==> config.mk <==
export PLATFORM = ihp-sg13g2
export DESIGN_NAME = fp16_multiply_flat
export DESIGN_NICKNAME = d
export VERILOG_FILES = /design/src/rtl/fp16_pkg.sv /design/src/rtl/fp16_multiply_if.sv /design/src/rtl/fp16_classify.sv /design/src/rtl/fp16_multiply.sv /design/src/flat_wrapper.sv
export SDC_FILE = /design/constraint.sdc
export NUM_CORES = 1
export LEC_CHECK = 0
export ABC_CLOCK_PERIOD_IN_PS = 14300
export BUFFER_PORTS_ARGS = -buffer_cell sg13g2_buf_2
export CORE_MARGIN = 20
export CORE_UTILIZATION = 40
export CTS_CLUSTER_DIAMETER = 40
export DETAILED_ROUTE_END_ITERATION = 7
export PLACE_DENSITY = 0.59
export RECOVER_POWER = 25
export SETUP_SLACK_MARGIN = 0.15
export SYNTH_ARGS = -nofsm -noshare
export SYNTH_HDL_FRONTEND = slang
export SYNTH_SLANG_ARGS = --single-unit
==> constraint.sdc <==
create_clock -name clk -period 14.3 [get_ports clk]
set_clock_uncertainty 0.15 [all_clocks]
set_input_delay 2.145 -clock clk [delete_from_list [all_inputs] [get_ports clk]]
set_output_delay 2.145 -clock clk [all_outputs]
set_load 0.02 [all_outputs]
==> src/rtl/fp16_pkg.sv <==
// Shared binary16 field widths, constants and the packed operand layout.
package fp16_pkg;

    localparam int EXP_W  = 5;
    localparam int FRAC_W = 10;
    localparam int BIAS   = 15;

    localparam logic [15:0] FP16_QNAN    = 16'h7E00;
    localparam logic [15:0] FP16_POS_INF = 16'h7C00;

    typedef struct packed {
        logic              sign;
        logic [EXP_W-1:0]  exp;
        logic [FRAC_W-1:0] frac;
    } fp16_t;

endpackage

==> src/rtl/fp16_multiply_if.sv <==
// Operand/result bundle between the datapath producer and the fp16 multiplier.
interface fp16_multiply_if;
    logic [15:0] in_A;
    logic [15:0] in_B;
    logic        in_En;
    logic [15:0] out_Out;
    logic        out_Ready;

    modport master (output in_A, in_B, in_En, input  out_Out, out_Ready);
    modport slave  (input  in_A, in_B, in_En, output out_Out, out_Ready);
endinterface

==> src/rtl/fp16_classify.sv <==
// Decodes one binary16 operand into zero/inf/nan flags and its 11-bit significand.
// Latency: combinational.
// Backpressure: none, pure decode.
module fp16_classify
    import fp16_pkg::*;
(
    input  fp16_t        op,
    output logic         is_zero,
    output logic         is_inf,
    output logic         is_nan,
    output logic [10:0]  sig
);
    // Subnormals are folded into zero, so the hidden bit is always 1 on the normal path.
    assign is_zero = (op.exp == '0);
    assign is_inf  = (op.exp == '1) && (op.frac == '0);
    assign is_nan  = (op.exp == '1) && (op.frac != '0);
    assign sig     = {1'b1, op.frac};
endmodule

==> src/rtl/fp16_multiply.sv <==
// binary16 multiplier: RNE rounding, flush-to-zero in and out, registered result.
// Latency: 1 clock from in_En to out_Ready/out_Out.
// Backpressure: none; out_Ready is a one-cycle pulse the consumer must take.
module fp16_multiply
    import fp16_pkg::*;
(
    input  logic             clk,
    input  logic             rst,
    fp16_multiply_if.slave   bus
);
    localparam logic signed [6:0] BIAS_S = 7'(BIAS);

    fp16_t       fa, fb;
    logic        a_zero, a_inf, a_nan;
    logic        b_zero, b_inf, b_nan;
    logic [10:0] sig_a, sig_b;

    assign fa = fp16_t'(bus.in_A);
    assign fb = fp16_t'(bus.in_B);

    fp16_classify u_cls_a (.op(fa), .is_zero(a_zero), .is_inf(a_inf), .is_nan(a_nan), .sig(sig_a));
    fp16_classify u_cls_b (.op(fb), .is_zero(b_zero), .is_inf(b_inf), .is_nan(b_nan), .sig(sig_b));

    logic [21:0]        prod;
    logic signed [6:0]  exp_base, exp_norm, exp_fin;
    logic [9:0]         mant;
    logic               guard, rnd, sticky, round_up, sign;
    logic [10:0]        mant_rnd;
    logic [15:0]        result;

    assign exp_base = signed'({2'b00, fa.exp}) + signed'({2'b00, fb.exp}) - BIAS_S;

    always_comb begin
        prod     = 22'(sig_a) * 22'(sig_b);
        exp_norm = exp_base + 7'(prod[21]);
        if (prod[21]) begin
            mant   = prod[20:11];
            guard  = prod[10];
            rnd    = prod[9];
            sticky = |prod[8:0];
        end else begin
            mant   = prod[19:10];
            guard  = prod[9];
            rnd    = prod[8];
            sticky = |prod[7:0];
        end
        round_up = guard & (rnd | sticky | mant[0]);
        mant_rnd = {1'b0, mant} + 11'(round_up);
        // On carry-out the low ten bits are already zero, i.e. 1.0 at the next exponent.
        exp_fin  = exp_norm + 7'(mant_rnd[10]);
        sign     = fa.sign ^ fb.sign;

        if (a_nan || b_nan)
            result = FP16_QNAN;
        else if ((a_inf && b_zero) || (b_inf && a_zero))
            result = FP16_QNAN;
        else if (a_inf || b_inf)
            result = {sign, FP16_POS_INF[14:0]};
        else if (a_zero || b_zero)
            result = {sign, 15'h0000};
        else if (exp_fin >= 7'sd31)
            result = {sign, FP16_POS_INF[14:0]};
        else if (exp_fin <= 7'sd0)
            result = {sign, 15'h0000};
        else
            result = {sign, exp_fin[4:0], mant_rnd[9:0]};
    end

    always_ff @(posedge clk or posedge rst) begin
        if (rst) begin
            bus.out_Out   <= 16'h0000;
            bus.out_Ready <= 1'b0;
        end else begin
            bus.out_Ready <= bus.in_En;
            if (bus.in_En)
                bus.out_Out <= result;
        end
    end
endmodule

==> src/flat_wrapper.sv <==
// flat-port wrapper written by rule: the top's interface ports become plain ports
module fp16_multiply_flat import fp16_pkg::*;
  (clk, rst, bus_in_A, bus_in_B, bus_in_En, bus_out_Out, bus_out_Ready);
  fp16_multiply_if bus_i ();
  input  logic clk;
  input  logic rst;
  input wire logic [$bits(bus_i.in_A)-1:0] bus_in_A;
  input wire logic [$bits(bus_i.in_B)-1:0] bus_in_B;
  input wire logic [$bits(bus_i.in_En)-1:0] bus_in_En;
  output wire logic [$bits(bus_i.out_Out)-1:0] bus_out_Out;
  output wire logic [$bits(bus_i.out_Ready)-1:0] bus_out_Ready;
  assign bus_i.in_A = bus_in_A;
  assign bus_i.in_B = bus_in_B;
  assign bus_i.in_En = bus_in_En;
  assign bus_out_Out = bus_i.out_Out;
  assign bus_out_Ready = bus_i.out_Ready;
  fp16_multiply u_core (.clk(clk), .rst(rst), .bus(bus_i));
endmodule
### After elaboration in Yosys (flattened, before gate mapping)

Index checks and enable logic that the tools add are counted.

| storage, ports and cells | value |
|---|---|
| register bits | 17 |
| logic and storage cells | 44 |
| input port bits | 35 |
| latch bits | 0 |
| output and inout bits | 17 |
| memories | 0 |
| bits in writable memories | 0 |
| memory bits (read-only) | 0 |

| cells by class | value |
|---|---|
| muxes and demuxes | 10 |
| div/mod/pow operators | 0 |
| eq/ne operators | 2 |
| $mul | 1 |
| add/subtract/negate cells | 5 |
| shift-type cells | 0 |
| order comparisons | 2 |
| reductions and logical operators | 18 |
| bitwise logic cells | 4 |

Operator list:

| cell | count |
|---|---|
| $mux W15 | 4 |
| $mux W16 | 2 |
| $mul A11 B11 Y22 | 1 |
| $logic_not A10 Y1 | 2 |
| $reduce_bool A10 Y1 | 2 |
| $add A7 B1 Y7 | 2 |
| $add A10 B1 Y11 | 1 |
| $eq A5 B5 Y1 const B | 2 |
| $logic_not A5 Y1 | 2 |
| $mux W10 | 1 |
| $reduce_or A9 Y1 | 1 |
| $reduce_or A8 Y1 | 1 |
| $ge A7 B6 Y1 const B | 1 |
| $le A7 B1 Y1 const B | 1 |
| $sub A7 B5 Y7 const B | 1 |
| $add A5 B5 Y6 | 1 |
| $logic_and A1 B1 Y1 | 6 |
| $logic_or A1 B1 Y1 | 4 |
| $mux W1 | 3 |
| $or A1 B1 Y1 | 2 |
| $and A1 B1 Y1 | 1 |
| $xor A1 B1 Y1 | 1 |

### Depth between registers and ports, before layout

Gate-level depths: netlist of the first run.

| depth | value |
|---|---|
| word-level depth | 15 |
| gate-level depth with buffers | 37 |
| depth with buffers taken out | 23 |

### Modules after synthesis

From an unflattened synthesis of the first run, not the netlist that was laid out.

| second synthesis, totals | value |
|---|---|
| cell total of the unflattened synthesis | 1392 |
| area total of the unflattened synthesis | 15139.6 µm² |

Modules (own cells, without submodules):

| module | cells each | times used | area each (µm²) | seq. area each (µm²) |
|---|---|---|---|---|
| fp16_multiply | 1348 | 1 | 14733.2 | 832.8 |
| fp16_classify | 22 | 2 | 203.2 | 0.0 |

### Worst setup path before layout of the first run

OpenSTA, ideal clock, no wires.

| timing | value |
|---|---|
| kind | input to register |
| from | in bus_in_B[5] |
| to | reg u_core.bus.out_Out[13] (netlist name) |
| arrival | 5.811 ns |
| setup time | 0.122 ns |
| data required time | 14.028 ns |
| stages on the path | 30 |
| setup slack | 8.217 ns |
| path buffers | 7 |
| cells stage by stage | buf_8 > nand2_1 > xnor2_1 > mux2_1 > buf_4 > or3_1 > buf_4 > xnor2_1 > xnor2_1 > o21ai_1 > xor2_1 > xnor2_1 > xnor2_1 > nand3_1 > or3_1 > buf_4 > and3_1 > buf_4 > or3_1 > buf_4 > a221oi_1 > nand4_1 > buf_4 > o21ai_1 > a21oi_2 > or3_1 > mux2_1 > and3_1 > o21ai_1 > a21oi_2 |

| on the way | value |
|---|---|
| cells in the longest elaborated chain, start to end | 15 |
| elaborated cells on any way between the ends | 29 |
| those cells by class | add/sub: 3; mul: 1; order compare: 2; mux: 10; bitwise: 3; reduce/logical: 10 |

Ends and longest elaborated chain:

| element | RTL line | source |
|---|---|---|
| start: declaration | flat_wrapper.sv:8 | `input wire logic [$bits(bus_i.in_B)-1:0] bus_in_B;` |
| $mul A11 B11 Y22 | fp16_multiply.sv:34 | `prod = 22'(sig_a) * 22'(sig_b);` |
| $reduce_or A9 Y1 / $reduce_or A8 Y1 (equally long branches) | fp16_multiply.sv:40, fp16_multiply.sv:45 |  |
| $mux W1 | fp16_multiply.sv:36 | `if (prod[21]) begin` |
| $or A1 B1 Y1 (2 in a row) | fp16_multiply.sv:47 | `round_up = guard & (rnd \| sticky \| mant[0]);` |
| $and A1 B1 Y1 | fp16_multiply.sv:47 |  |
| $add A10 B1 Y11 | fp16_multiply.sv:48 | `mant_rnd = {1'b0, mant} + 11'(round_up);` |
| $add A7 B1 Y7 | fp16_multiply.sv:50 | `exp_fin = exp_norm + 7'(mant_rnd[10]);` |
| $le A7 B1 Y1 | fp16_multiply.sv:63 | `else if (exp_fin <= 7'sd0)` |
| $mux W15 | fp16_multiply.sv:63 |  |
| $mux W15 | fp16_multiply.sv:61 | `else if (exp_fin >= 7'sd31)` |
| $mux W15 | fp16_multiply.sv:59 | `else if (a_zero \|\| b_zero)` |
| $mux W15 | fp16_multiply.sv:57 | `else if (a_inf \|\| b_inf)` |
| $mux W16 | fp16_multiply.sv:55 | `else if ((a_inf && b_zero) \|\| (b_inf && a_zero))` |
| $mux W16 (*) | fp16_multiply.sv:53 | `if (a_nan \|\| b_nan)` |

Mark *: on every way between the ends. The rest lies on a longest branch, timed or not.
A chain may end at the register's enable or synchronous reset.

### Worst setup path in the final report of the first run

| timing | value |
|---|---|
| from | in bus_in_B[8] |
| to | reg u_core.bus.out_Out[7] (netlist name) |

| on the way | value |
|---|---|
| cells in the longest elaborated chain, start to end | 15 |
| elaborated cells on any way between the ends | 28 |
| those cells by class | add/sub: 3; mul: 1; order compare: 2; mux: 10; bitwise: 3; reduce/logical: 9 |

Ends and longest elaborated chain:

| element | RTL line | source |
|---|---|---|
| $mul A11 B11 Y22 | fp16_multiply.sv:34 |  |
| $reduce_or A9 Y1 | fp16_multiply.sv:40 | `sticky = \|prod[8:0];` |
| $mux W1 | fp16_multiply.sv:36 |  |
| $or A1 B1 Y1 (2 in a row) | fp16_multiply.sv:47 |  |
| $and A1 B1 Y1 | fp16_multiply.sv:47 |  |
| $add A10 B1 Y11 | fp16_multiply.sv:48 |  |
| $add A7 B1 Y7 | fp16_multiply.sv:50 |  |
| $le A7 B1 Y1 | fp16_multiply.sv:63 |  |
| $mux W15 | fp16_multiply.sv:63 |  |
| $mux W15 | fp16_multiply.sv:61 |  |
| $mux W15 | fp16_multiply.sv:59 |  |
| $mux W15 | fp16_multiply.sv:57 |  |
| $mux W16 | fp16_multiply.sv:55 |  |
| $mux W16 (*) | fp16_multiply.sv:53 |  |

Marked as above.

==> impl_results.md, run 1 <==
- Post-CTS Hold Fix Bufs: 0
- Highest metal used: Metal4
- Global Route Usage Sum: 7.63%
- Metal2 wire length: 18100 um
- Vias per std cell: 6.53
- Num ports: 52
- Crit path max-delay family: compound AO/OA/AOI/OAI gates
- Min Tclk post-route: 7420 ps
- Post-Layout Cell Count: 1609
- Die ar.: 0.0619 mm^2
- WHS Endpoint: u_core.bus.out_Out[5]$_DFFE_PP0P_
- Synthesized Nets: 1673
- Fin Setup TNS: 0 ps
- RSZ-0062 raised after global routing: no
- Status: finished clean
- Final Max Tran Viols: 0
- CP Class: input pin to flop
- 1st-iter DRT viols: 455
- Max H-tree Level: 2
- Die width: 249 um
- CTS sink count: 17
- Crit end category: flop
- VDD IR max: 3000 uV
- Setup bufs post-CTS: 0
- TritonRoute pass-1 iters: 4
- Reg-to-reg critical path endpoint: u_core.bus.out_Out[9]$_DFFE_PP0P_
- Worst reg-to-reg path cell count: 4
- DP HPWL: 31200 um
- Worst min path class: flop to flop
- Clock Pin Slew Worst Setup and Hold Paths: 20 ps
- Max-Cap Viols: 0
- Area grow syn2layout: -5.00%
- Rel. slew slack: 83.6%
- Routed WL: 36700 um
- Hold_sp: u_core.bus.out_Out[5]$_DFFE_PP0P_
- Power Total: 0.00110 W
- Starting Density: 41.0%
- Dpl cells: 1601
- Compound-gate portion of the synthesized area: 26.0%
- Simple-Gate Fraction of Synth Area: 35.5%
- Flops & latches, synth: 17
- Worst hold stages: 2
- Cell Pwr Density: 66.3 mW/mm^2
- DRC Markers: 0
- Worst Tran Pin Value: 411 ps
- Average cell area after synthesis: 10.7 um^2
- Synthesized area: 0.0175 mm^2
- Ys Warns: 1
- Bufs on Longest Clock Path: 2
- Worst path arrival time: 7280 ps
- Initial antenna violation count: 0
- Antenna Nets Post-Route: 0
- CTS buffer count: 5
- Main combinational cell family by area after synthesis: simple AND/OR/NAND/NOR gates
- Overflow after GRT: 0
- Port Buf Inserts: 51
- Library cells used by synthesis: 39
- Wire per inst: 22.8 um
- CTS tree: built
- CP max stage delay: 320 ps
- Seq/Total Area, Yosys: 4.77%
- Critical path buffers and inverters: 8
- Max-fanout violation count: 0
- FF-to-FF Start: u_core.bus.out_Out[9]$_DFFE_PP0P_
- Layout cell share with drive strength beyond 1: 4.47%
- # Taps: 0
- Die height: 249 um
- Worst Path Max Fanout: 8
- Critical path required time: 14160 ps
- XOR/XNOR share of the synthesized area: 16.2%
- Routed wl Metal3: 17700 um
- Root buf cell: buf_8
- Post-Syn Instances: 1638
- Setup slack, reg-to-reg: 13490 ps
- Startpoint Class: input pin
- Vias in the first global route: 10200
- LEAKAGE: 1650 nW
- Final period utilization: 51.9%
- Proportion of synthesized area in mux cells: 2.72%
- Global-route wire length before repair: 59500 um
- Critical path's most frequent cell: buf_1
- Metal4 routed WL: 954 um
- Core Rows: 54
- Slowest stage cell, crit path: nand4_1
- Cts repair resizes: 0
- GP Congestion: 0.497
- Clock Latency Late Sink: 140 ps
- Final Net Count: 1643
- CORE AREA: 0.0425 mm^2
- N_diodes: 0
- Vias post-DR: 10500
- Max Freq: 135 MHz
- Largest net degree at the start of global routing: 9
- # setup viols final: 0
- Final hold vios: 0
## Yosys cell counts, drive strengths merged
| master | n | area share (%) |
|---|---|---|
| mux4 | 2 | 0.44 |
| buf | 203 | 13 |
| nor4 | 16 | 1.2 |
| nand2 | 209 | 8.8 |
| or3 | 18 | 1.3 |
| nor2b | 28 | 1.5 |
| and3 | 17 | 1.2 |
| inv | 52 | 1.6 |
| a21oi | 121 | 6.4 |
| a221oi | 39 | 3.2 |
| dfrbpq | 17 | 4.8 |
| nand2b | 52 | 2.7 |
| and4 | 11 | 0.92 |
| xnor2 | 141 | 12 |
| and2 | 48 | 2.5 |
| nand3 | 59 | 3.1 |
| nor2 | 125 | 5.3 |
| or2 | 29 | 1.5 |
| o21ai | 190 | 9.9 |
| or4 | 6 | 0.50 |
| a21o | 45 | 3.3 |
| nand4 | 35 | 2.2 |
| nor3 | 34 | 1.9 |
| mux2 | 22 | 2.3 |
| a22oi | 51 | 3.2 |
| nand3b | 14 | 1.0 |
| xor2 | 54 | 4.5 |
## per-stage QoR
stage	worst slack [ps]	hold WS [ps]	area, um^2	utilization, %
2_1_floorplan	8220	177	17500	-
4_1_cts	6950	140	16600	39.0
5_1_grt	6300	151	16600	39.0
3_5_place_dp	6810	133	16400	38.7
3_3_place_gp	6980	129	16400	38.7
6_report	6880	134	16600	39.0
## placed cells by master (no fill, tap or decap), types with 48 or more instances in the layout
| master | instances |
|---|---|
| buf_1 | 118 |
| inv_1 | 53 |
| xnor2_1 | 141 |
| nand2b_1 | 52 |
| buf_2 | 48 |
| xor2_1 | 54 |
| a22oi_1 | 51 |
| o21ai_1 | 190 |
| nand2_1 | 206 |
| nor2_1 | 122 |
| and2_1 | 48 |
| a21oi_1 | 117 |
| nand3_1 | 59 |
## cell families after synthesis
kind of cell           Yosys count
AO/OA/AOI/OAI                  446
XOR/XNOR                       195
buffers and inverters          255
flip-flops                      17
multiplexers                    24
AND/OR/NAND/NOR                701
## sequential cells by signal, summed over array words and instances (netlist names)
register              flops
u_core.bus.out_Out       16
u_core.bus.out_Ready      1
## area by class of cell
type                            count  area, um^2
Multi-Input combinational cell   1366       14000
Inverter                           52         287
Fill cell                        2955       25900
Clock inverter                      3        16.3
Sequential cell                    17         833
Clock buffer                        5         118
Timing Repair Buffer              166        1290
## worst max-delay path by stage
| stage | startpoint | cells after the start | end | slack, ps |
|---|---|---|---|---|
| after global placement | bus_in_B[8] | 31 | u_core.bus.out_Out[7]$_DFFE_PP0P_ | 6980 |
| after CTS | bus_in_B[8] | 31 | u_core.bus.out_Out[7]$_DFFE_PP0P_ | 6950 |
| after floorplan | bus_in_B[5] | 30 | u_core.bus.out_Out[13]$_DFFE_PP0P_ | 8220 |
| final | bus_in_B[8] | 31 | u_core.bus.out_Out[7]$_DFFE_PP0P_ | 6880 |
| after detailed placement | bus_in_B[8] | 31 | u_core.bus.out_Out[7]$_DFFE_PP0P_ | 6810 |
| after global routing | bus_in_B[8] | 31 | u_core.bus.out_Out[7]$_DFFE_PP0P_ | 6300 |
## routing by layer
metal	up-vias	track usage, %
Metal5	-	0
Metal4	0	0
Metal3	207	13.1
Metal2	4770	17.9
Metal1	5532	-
## where the power goes
| part | switching [W] | total, W | internal [W] |
|---|---|---|---|
| Clock | 0.0000130 | 0.0000407 | 0.0000263 |
| Sequential | 0.00000451 | 0.0000919 | 0.0000874 |
| Combinational | 0.000577 | 0.000967 | 0.000390 |
## tightest hold or removal path, stage by stage, from the launching register on
cell and delay, ps:
dfrbpq_1 170, nand2b_1 40, o21ai_1 40
Power figures use the tool's default switching activity.
==> run 2: changes to the inputs <==
--- a/config.mk
+++ b/config.mk
@@ -5,13 +5,13 @@
 export SDC_FILE = /design/constraint.sdc
 export NUM_CORES = 1
 export LEC_CHECK = 0
-export ABC_CLOCK_PERIOD_IN_PS = 14300
+export ABC_CLOCK_PERIOD_IN_PS = 6200
 export BUFFER_PORTS_ARGS = -buffer_cell sg13g2_buf_2
 export CORE_MARGIN = 20
 export CORE_UTILIZATION = 40
 export CTS_CLUSTER_DIAMETER = 40
 export DETAILED_ROUTE_END_ITERATION = 7
-export PLACE_DENSITY = 0.59
+export PLACE_DENSITY = 0.61
 export RECOVER_POWER = 25
 export SETUP_SLACK_MARGIN = 0.15
 export SYNTH_ARGS = -nofsm -noshare
==> constraint.sdc (replaced) <==
create_clock -name clk -period 6.2 [get_ports clk]
set_clock_uncertainty 0.15 [all_clocks]
set_input_delay 0.93 -clock clk [delete_from_list [all_inputs] [get_ports clk]]
set_output_delay 0.93 -clock clk [all_outputs]
set_load 0.02 [all_outputs]
==> impl_results.md, run 2 (synthesis gave the netlist of run 1 again) <==
- DRC Markers: 0 (unchanged)
- LEAKAGE: 1640 nW (was 1650 nW)
- Top reg by flops: u_core.bus.out_Out (unchanged)
- Setup slack, reg-to-reg: 5390 ps (was 13490 ps)
- Status: finished clean (unchanged)
- Layout cell share with drive strength beyond 1: 5.27% (was 4.47%)
- Cell Pwr Density: 155 mW/mm^2 (was 66.3 mW/mm^2)
- Port Buf Inserts: 51 (unchanged)
- Die ar.: 0.0619 mm^2 (unchanged)
- Worst Path Max Fanout: 8 (unchanged)
- Post-CTS Hold Fix Bufs: 0 (unchanged)
- Most common cell after layout, fill and taps aside: nand2_1 (unchanged)
- Final Max Tran Viols: 0 (unchanged)
- Setup bufs post-CTS: 0 (unchanged)
- Worst reg-to-reg path cell count: 4 (unchanged)
- Max H-tree Level: 2 (unchanged)
- Dpl cells: 1606 (was 1601)
- Crit path max-delay family: compound AO/OA/AOI/OAI gates (unchanged)
- Commonest cells after routing, fill and taps aside: 206 x nand2_1, 190 x o21ai_1, 141 x xnor2_1 (unchanged)
- Crit end category: flop (unchanged)
- CP Class: input pin to flop (unchanged)
- DP HPWL: 31200 um (about the same)
- Core Rows: 54 (unchanged)
- Worst path arrival time: 5450 ps (was 7280 ps)
- Worst min path class: flop to flop (unchanged)
- Die height: 249 um (unchanged)
- Slowest stage cell, crit path: xor2_1 (was nand4_1)
- Initial antenna violation count: 0 (unchanged)
- Critical path's most frequent cell: o21ai_1 (was buf_1)
- Num ports: 52 (unchanged)
- Post-Route Utilization: 39.5% (was 39.0%)
- N_diodes: 0 (unchanged)
- GP Congestion: 0.498 (was 0.497)
- RSZ-0062 raised after global routing: no (unchanged)
- Final hold vios: 0 (unchanged)
- CTS tree: built (unchanged)
- Max Freq: 179 MHz
- VDD IR max: 8820 uV (was 3000 uV)
- Vias post-DR: 10600 (was 10500)
- Biggest regs: u_core.bus.out_Out: 16 flops, u_core.bus.out_Ready: 1 flops (unchanged)
- Filler cells: 2946 (was 2955)
- Max-fanout violation count: 0 (unchanged)
- Rel. slew slack: 83.5% (was 83.6%)
- Critical path required time: 6060 ps (was 14160 ps)
- Startpoint Class: input pin (unchanged)
- Root buf cell: buf_8 (unchanged)
- Wire per inst: 22.7 um (was 22.8 um)
- Starting Density: 41.0% (unchanged)
- Cts repair resizes: 0 (unchanged)
- Overflow after GRT: 0 (unchanged)
- Worst hold stages: 2 (unchanged)
- Worst Tran Pin Value: 415 ps (was 411 ps)
- Area grow syn2layout: -3.82% (was -5.00%)
- Post-Layout Cell Count: 1632 (was 1609)
- Crit path depth: 31 (unchanged)
- CORE AREA: 0.0425 mm^2 (unchanged)
- Max reg flops: 16 (unchanged)
- Global-route wire length before repair: 59000 um (was 59500 um)
- Clock Latency Late Sink: 140 ps (about the same)
- Clock Pin Slew Worst Setup and Hold Paths: 20 ps (about the same)
- Die width: 249 um (unchanged)
- # setup viols final: 0 (unchanged)
- Routed WL: 37000 um (was 36700 um)
- Critical path buffers and inverters: 8 (unchanged)
- Min Tclk post-route: 5590 ps
- Largest net degree at the start of global routing: 9 (unchanged)
- TritonRoute pass-1 iters: 5 (was 4)
- Vias per std cell: 6.51 (was 6.53)
- Final period utilization: 90.1%
- Bufs on Longest Clock Path: 2 (unchanged)
- CTS sink count: 17 (unchanged)
- Max-Cap Viols: 0 (unchanged)
- 1st-iter DRT viols: 536 (was 455)
- Fin Setup TNS: 0 ps (unchanged)
- Antenna Nets Post-Route: 0 (unchanged)
- Fin area: 0.0168 mm^2 (was 0.0166 mm^2)
- Vias in the first global route: 10100 (was 10200)
- CTS buffer count: 5 (unchanged)
- Global Route Usage Sum: 7.57% (was 7.63%)
- CP max stage delay: 290 ps (was 320 ps)
- Final Net Count: 1666 (was 1643)
- Cell Area, Placed: 0.0165 mm^2 (was 0.0164 mm^2)
- # Taps: 0 (unchanged)
-- run 2: changes by cell type in the layout (fill, tap and decap cells not counted), sizes merged --
| cell | before | now |
|---|---|---|
| buf | 171 | 194 |
-- run 2: report_power, final --
part	internal (W)	total [W]	switching (W)
logic	0.000940	0.00230	0.00136
clock network	0.0000608	0.0000957	0.0000335
registers	0.000201	0.000212	0.0000106
total	0.00120	0.00261	0.00140
-- run 2: final timing paths --
check | startpoint | to
worst max-delay path | bus_in_A[3] | u_core.bus.out_Out[7]$_DFFE_PP0P_
worst min-delay path | u_core.bus.out_Out[5]$_DFFE_PP0P_ | u_core.bus.out_Out[5]$_DFFE_PP0P_
worst max register to register | u_core.bus.out_Out[9]$_DFFE_PP0P_ | u_core.bus.out_Out[9]$_DFFE_PP0P_
worst min register to register | u_core.bus.out_Out[5]$_DFFE_PP0P_ | u_core.bus.out_Out[5]$_DFFE_PP0P_
max in group asynchronous | rst | u_core.bus.out_Out[13]$_DFFE_PP0P_
min in group asynchronous | rst | u_core.bus.out_Out[6]$_DFFE_PP0P_
-- run 2: per-stage QoR --
stage	hold slack (ps)	power, W	setup slack, ps
2_1_floorplan	177	0.00216	1330
3_3_place_gp	129	0.00240	506
4_1_cts	140	0.00254	538
3_5_place_dp	131	0.00243	394
5_1_grt	154	0.00286	214
6_report	136	0.00261	611
-- run 2: per-layer routing --
| layer | wire (um) | global-route usage [%] | up-vias |
|---|---|---|---|
| Metal1 | - | - | 5589 |
| Metal2 | 18400 | 17.9 | 4805 |
| Metal3 | 17600 | 12.8 | 229 |
| Metal4 | 1100 | 0.0566 | 0 |
| Metal5 | 0 | 0 | - |
-- run 2: worst register-to-register path, stage delays in order, from the launching register on --
cell,delay [ps]
dfrbpq_1,200
nor2_1,40
nor3_1,110
nand3_1,100
o21ai_1,80
-- run 2: final cells by class --
type | count | area [um^2] | share of cell area, %
inverter | 52 | 287 | 1.71
multi-input combinational | 1366 | 14000 | 83.6
clock buffer | 5 | 118 | 0.703
sequential | 17 | 833 | 4.96
clock inverter | 3 | 16.3 | 0.0973
timing repair buffer | 189 | 1500 | 8.93
==> run 3: changes to the inputs <==
==> constraint.sdc (replaced) <==
create_clock -name clk -period 6.2 [get_ports clk]
set_clock_uncertainty 0.15 [all_clocks]
set_input_delay 1.24 -clock clk [delete_from_list [all_inputs] [get_ports clk]]
set_output_delay 1.24 -clock clk [all_outputs]
set_load 0.02 [all_outputs]
==> impl_results.md, run 3 (synthesis gave the netlist of run 1 again) <==
- Biggest regs: u_core.bus.out_Out: 16 flops, u_core.bus.out_Ready: 1 flops (unchanged)
- Routed WL: 37300 um (was 37000 um)
- Max reg flops: 16 (unchanged)
- Hold_sp: u_core.bus.out_Out[6]$_DFFE_PP0P_ (was u_core.bus.out_Out[5]$_DFFE_PP0P_)
- Max-Cap Viols: 0 (unchanged)
- Vias in the first global route: 10400 (was 10100)
- Worst path arrival time: 5530 ps (was 5450 ps)
- Power Total: 0.00261 W (about the same)
- Starting Density: 41.0% (unchanged)
- Setup slack, reg-to-reg: 5390 ps (about the same)
- Rel. slew slack: 81.4% (was 83.5%)
- LEAKAGE: 1650 nW (was 1640 nW)
- Reg-to-reg critical path endpoint: u_core.bus.out_Out[9]$_DFFE_PP0P_ (unchanged)
- Die width: 249 um (unchanged)
- RSZ-0062 raised after global routing: no (unchanged)
- Status: finished clean (unchanged)
- TritonRoute pass-1 iters: 5 (unchanged)
- 1st-iter DRT viols: 577 (was 536)
- Layout cell share with drive strength beyond 1: 5.53% (was 5.27%)
- Post-CTS Hold Fix Bufs: 0 (unchanged)
- Initial antenna violation count: 0 (unchanged)
- Max-fanout violation count: 0 (unchanged)
- Core Rows: 54 (unchanged)
- DP HPWL: 31300 um (was 31200 um)
- Worst Tran Pin Value: 465 ps (was 415 ps)
- CTS sink count: 17 (unchanged)
- Fin Setup TNS: 0 ps (unchanged)
- CP Class: input pin to flop (unchanged)
- Global Route Usage Sum: 7.70% (was 7.57%)
- Antenna Nets Post-Route: 0 (unchanged)
- Global-route wire length before repair: 60400 um (was 59000 um)
- Root buf cell: buf_8 (unchanged)
- Clock Pin Slew Worst Setup and Hold Paths: 20 ps (about the same)
- FF-to-FF Start: u_core.bus.out_Out[9]$_DFFE_PP0P_ (unchanged)
- Clock Latency Late Sink: 140 ps (about the same)
- Final period utilization: 91.5% (was 90.1%)
- DRC Markers: 0 (unchanged)
- Area grow syn2layout: -3.18% (was -3.82%)
- Top reg by flops: u_core.bus.out_Out (unchanged)
- Worst hold stages: 2 (unchanged)
- Fin worst setup slack: 525 ps (was 611 ps)
- CORE AREA: 0.0425 mm^2 (unchanged)
- Final hold vios: 0 (unchanged)
- N_diodes: 0 (unchanged)
- Storage element area: 833 um^2 (unchanged)
- Worst reg-to-reg path cell count: 4 (unchanged)
- Area occupied by multi-input gates: 0.0140 mm^2 (about the same)
- Final Net Count: 1681 (was 1666)
- Die ar.: 0.0619 mm^2 (unchanged)
- Crit end category: flop (unchanged)
- Max Freq: 176 MHz (was 179 MHz)
- VDD IR max: 3670 uV (was 8820 uV)
- Vias per std cell: 6.55 (was 6.51)
- Wire per inst: 22.7 um (about the same)
- Largest net degree at the start of global routing: 9 (unchanged)
- Worst Path Max Fanout: 8 (unchanged)
- Hold Slack: 136 ps (about the same)
- # Taps: 0 (unchanged)
- Max H-tree Level: 2 (unchanged)
- Most common cell after layout, fill and taps aside: nand2_1 (unchanged)
- Post-Route Utilization: 39.7% (was 39.5%)
- # setup viols final: 0 (unchanged)
- Final Max Tran Viols: 0 (unchanged)
- Num ports: 52 (unchanged)
- WHS Endpoint: u_core.bus.out_Out[6]$_DFFE_PP0P_ (was u_core.bus.out_Out[5]$_DFFE_PP0P_)
- Filler cells: 2859 (was 2946)
- GP Congestion: 0.498 (about the same)
- Die height: 249 um (unchanged)
- Min Tclk post-route: 5680 ps (was 5590 ps)
- Bufs on Longest Clock Path: 2 (unchanged)
- Overflow after GRT: 0 (unchanged)
- CTS tree: built (unchanged)
- Port Buf Inserts: 51 (unchanged)
- Commonest cells after routing, fill and taps aside: 205 x nand2_1, 190 x o21ai_1, 141 x xnor2_1 (was 206 x nand2_1, 190 x o21ai_1, 141 x xnor2_1)
- Startpoint Class: input pin (unchanged)
- Vias post-DR: 10800 (was 10600)
- Cell Pwr Density: 155 mW/mm^2 (about the same)
- Place WS: 191 ps (was 394 ps)
- Critical path required time: 6060 ps (about the same)
- Worst min path class: flop to flop (unchanged)
- CTS buffer count: 5 (unchanged)
-- run 3: cell types whose count changed in the layout (fill, tap and decap cells not counted), sizes merged --
cell,previous run,this run
buf,194,209
-- run 3: worst max-delay path by stage --
stage | start | endpoint | slack (ps) | cells after the start
6_report | bus_in_A[2] | u_core.bus.out_Out[1]$_DFFE_PP0P_ | 520 | 27
3_3_place_gp | bus_in_B[8] | u_core.bus.out_Out[0]$_DFFE_PP0P_ | 290 | 28
2_1_floorplan | bus_in_B[5] | u_core.bus.out_Out[13]$_DFFE_PP0P_ | 1020 | 30
3_5_place_dp | bus_in_A[5] | u_core.bus.out_Out[1]$_DFFE_PP0P_ | 190 | 25
4_1_cts | bus_in_A[5] | u_core.bus.out_Out[1]$_DFFE_PP0P_ | 330 | 25
5_1_grt | bus_in_A[2] | u_core.bus.out_Out[1]$_DFFE_PP0P_ | 100 | 28
-- run 3: through the flow --
| stage | cells | area (um^2) |
|---|---|---|
| after CTS | 1618 | 16700 |
| final | 1647 | 16900 |
| after detailed placement | 1610 | 16500 |
| after global routing | 1647 | 16900 |
| after floorplan | 1638 | 17500 |
| after global placement | 1610 | 16500 |
-- run 3: timing repair --
| action | CTS | global route |
|---|---|---|
| setup buffers | 0 | 29 |
| endpoints found under the setup margin | 0 | 15 |
| gates resized for setup | 0 | 1 |
-- run 3: power breakdown --
part / internal [W] / switching [W]
clock: 0.0000607 / 0.0000303
combinational: 0.000952 / 0.00135
sequential: 0.000201 / 0.0000101
-- run 3: cell type report --
class,count,area share (%)
clock buffer,5,0.698
inverter,52,1.70
timing repair buffer,204,9.50
multi-input combinational,1366,83.1
sequential,17,4.93
clock inverter,3,0.0966
-- run 3: worst max-delay path, stage by stage --
cell	delay [ps]
buf_2	70
buf_1	180
nand2_1	190
a21o_1	160
a221oi_1	240
xnor2_1	280
nand2_1	260
a21oi_1	150
o21ai_1	90
a221oi_1	340
nand3b_1	160
and4_1	180
a221oi_1	110
and4_1	130
nand3b_1	170
xnor2_1	200
nor3_2	210
nand4_1	160
buf_4	120
o21ai_1	160
nand3_1	120
o21ai_1	50
a21o_2	130
nor2b_2	130
buf_1	150
nand2_1	70
o21ai_1	80
-- run 3: per-layer routing --
| layer | share of wire [%] | vias up | track usage (%) | wire length [um] |
|---|---|---|---|---|
| Metal2 | 49 | 4942 | 18.3 | 18400 |
| Metal3 | 48 | 240 | 13.0 | 17800 |
| Metal1 | - | 5613 | - | - |
| Metal5 | 0 | - | 0 | 0 |
| Metal4 | 3.1 | 0 | 0.0425 | 1150 |
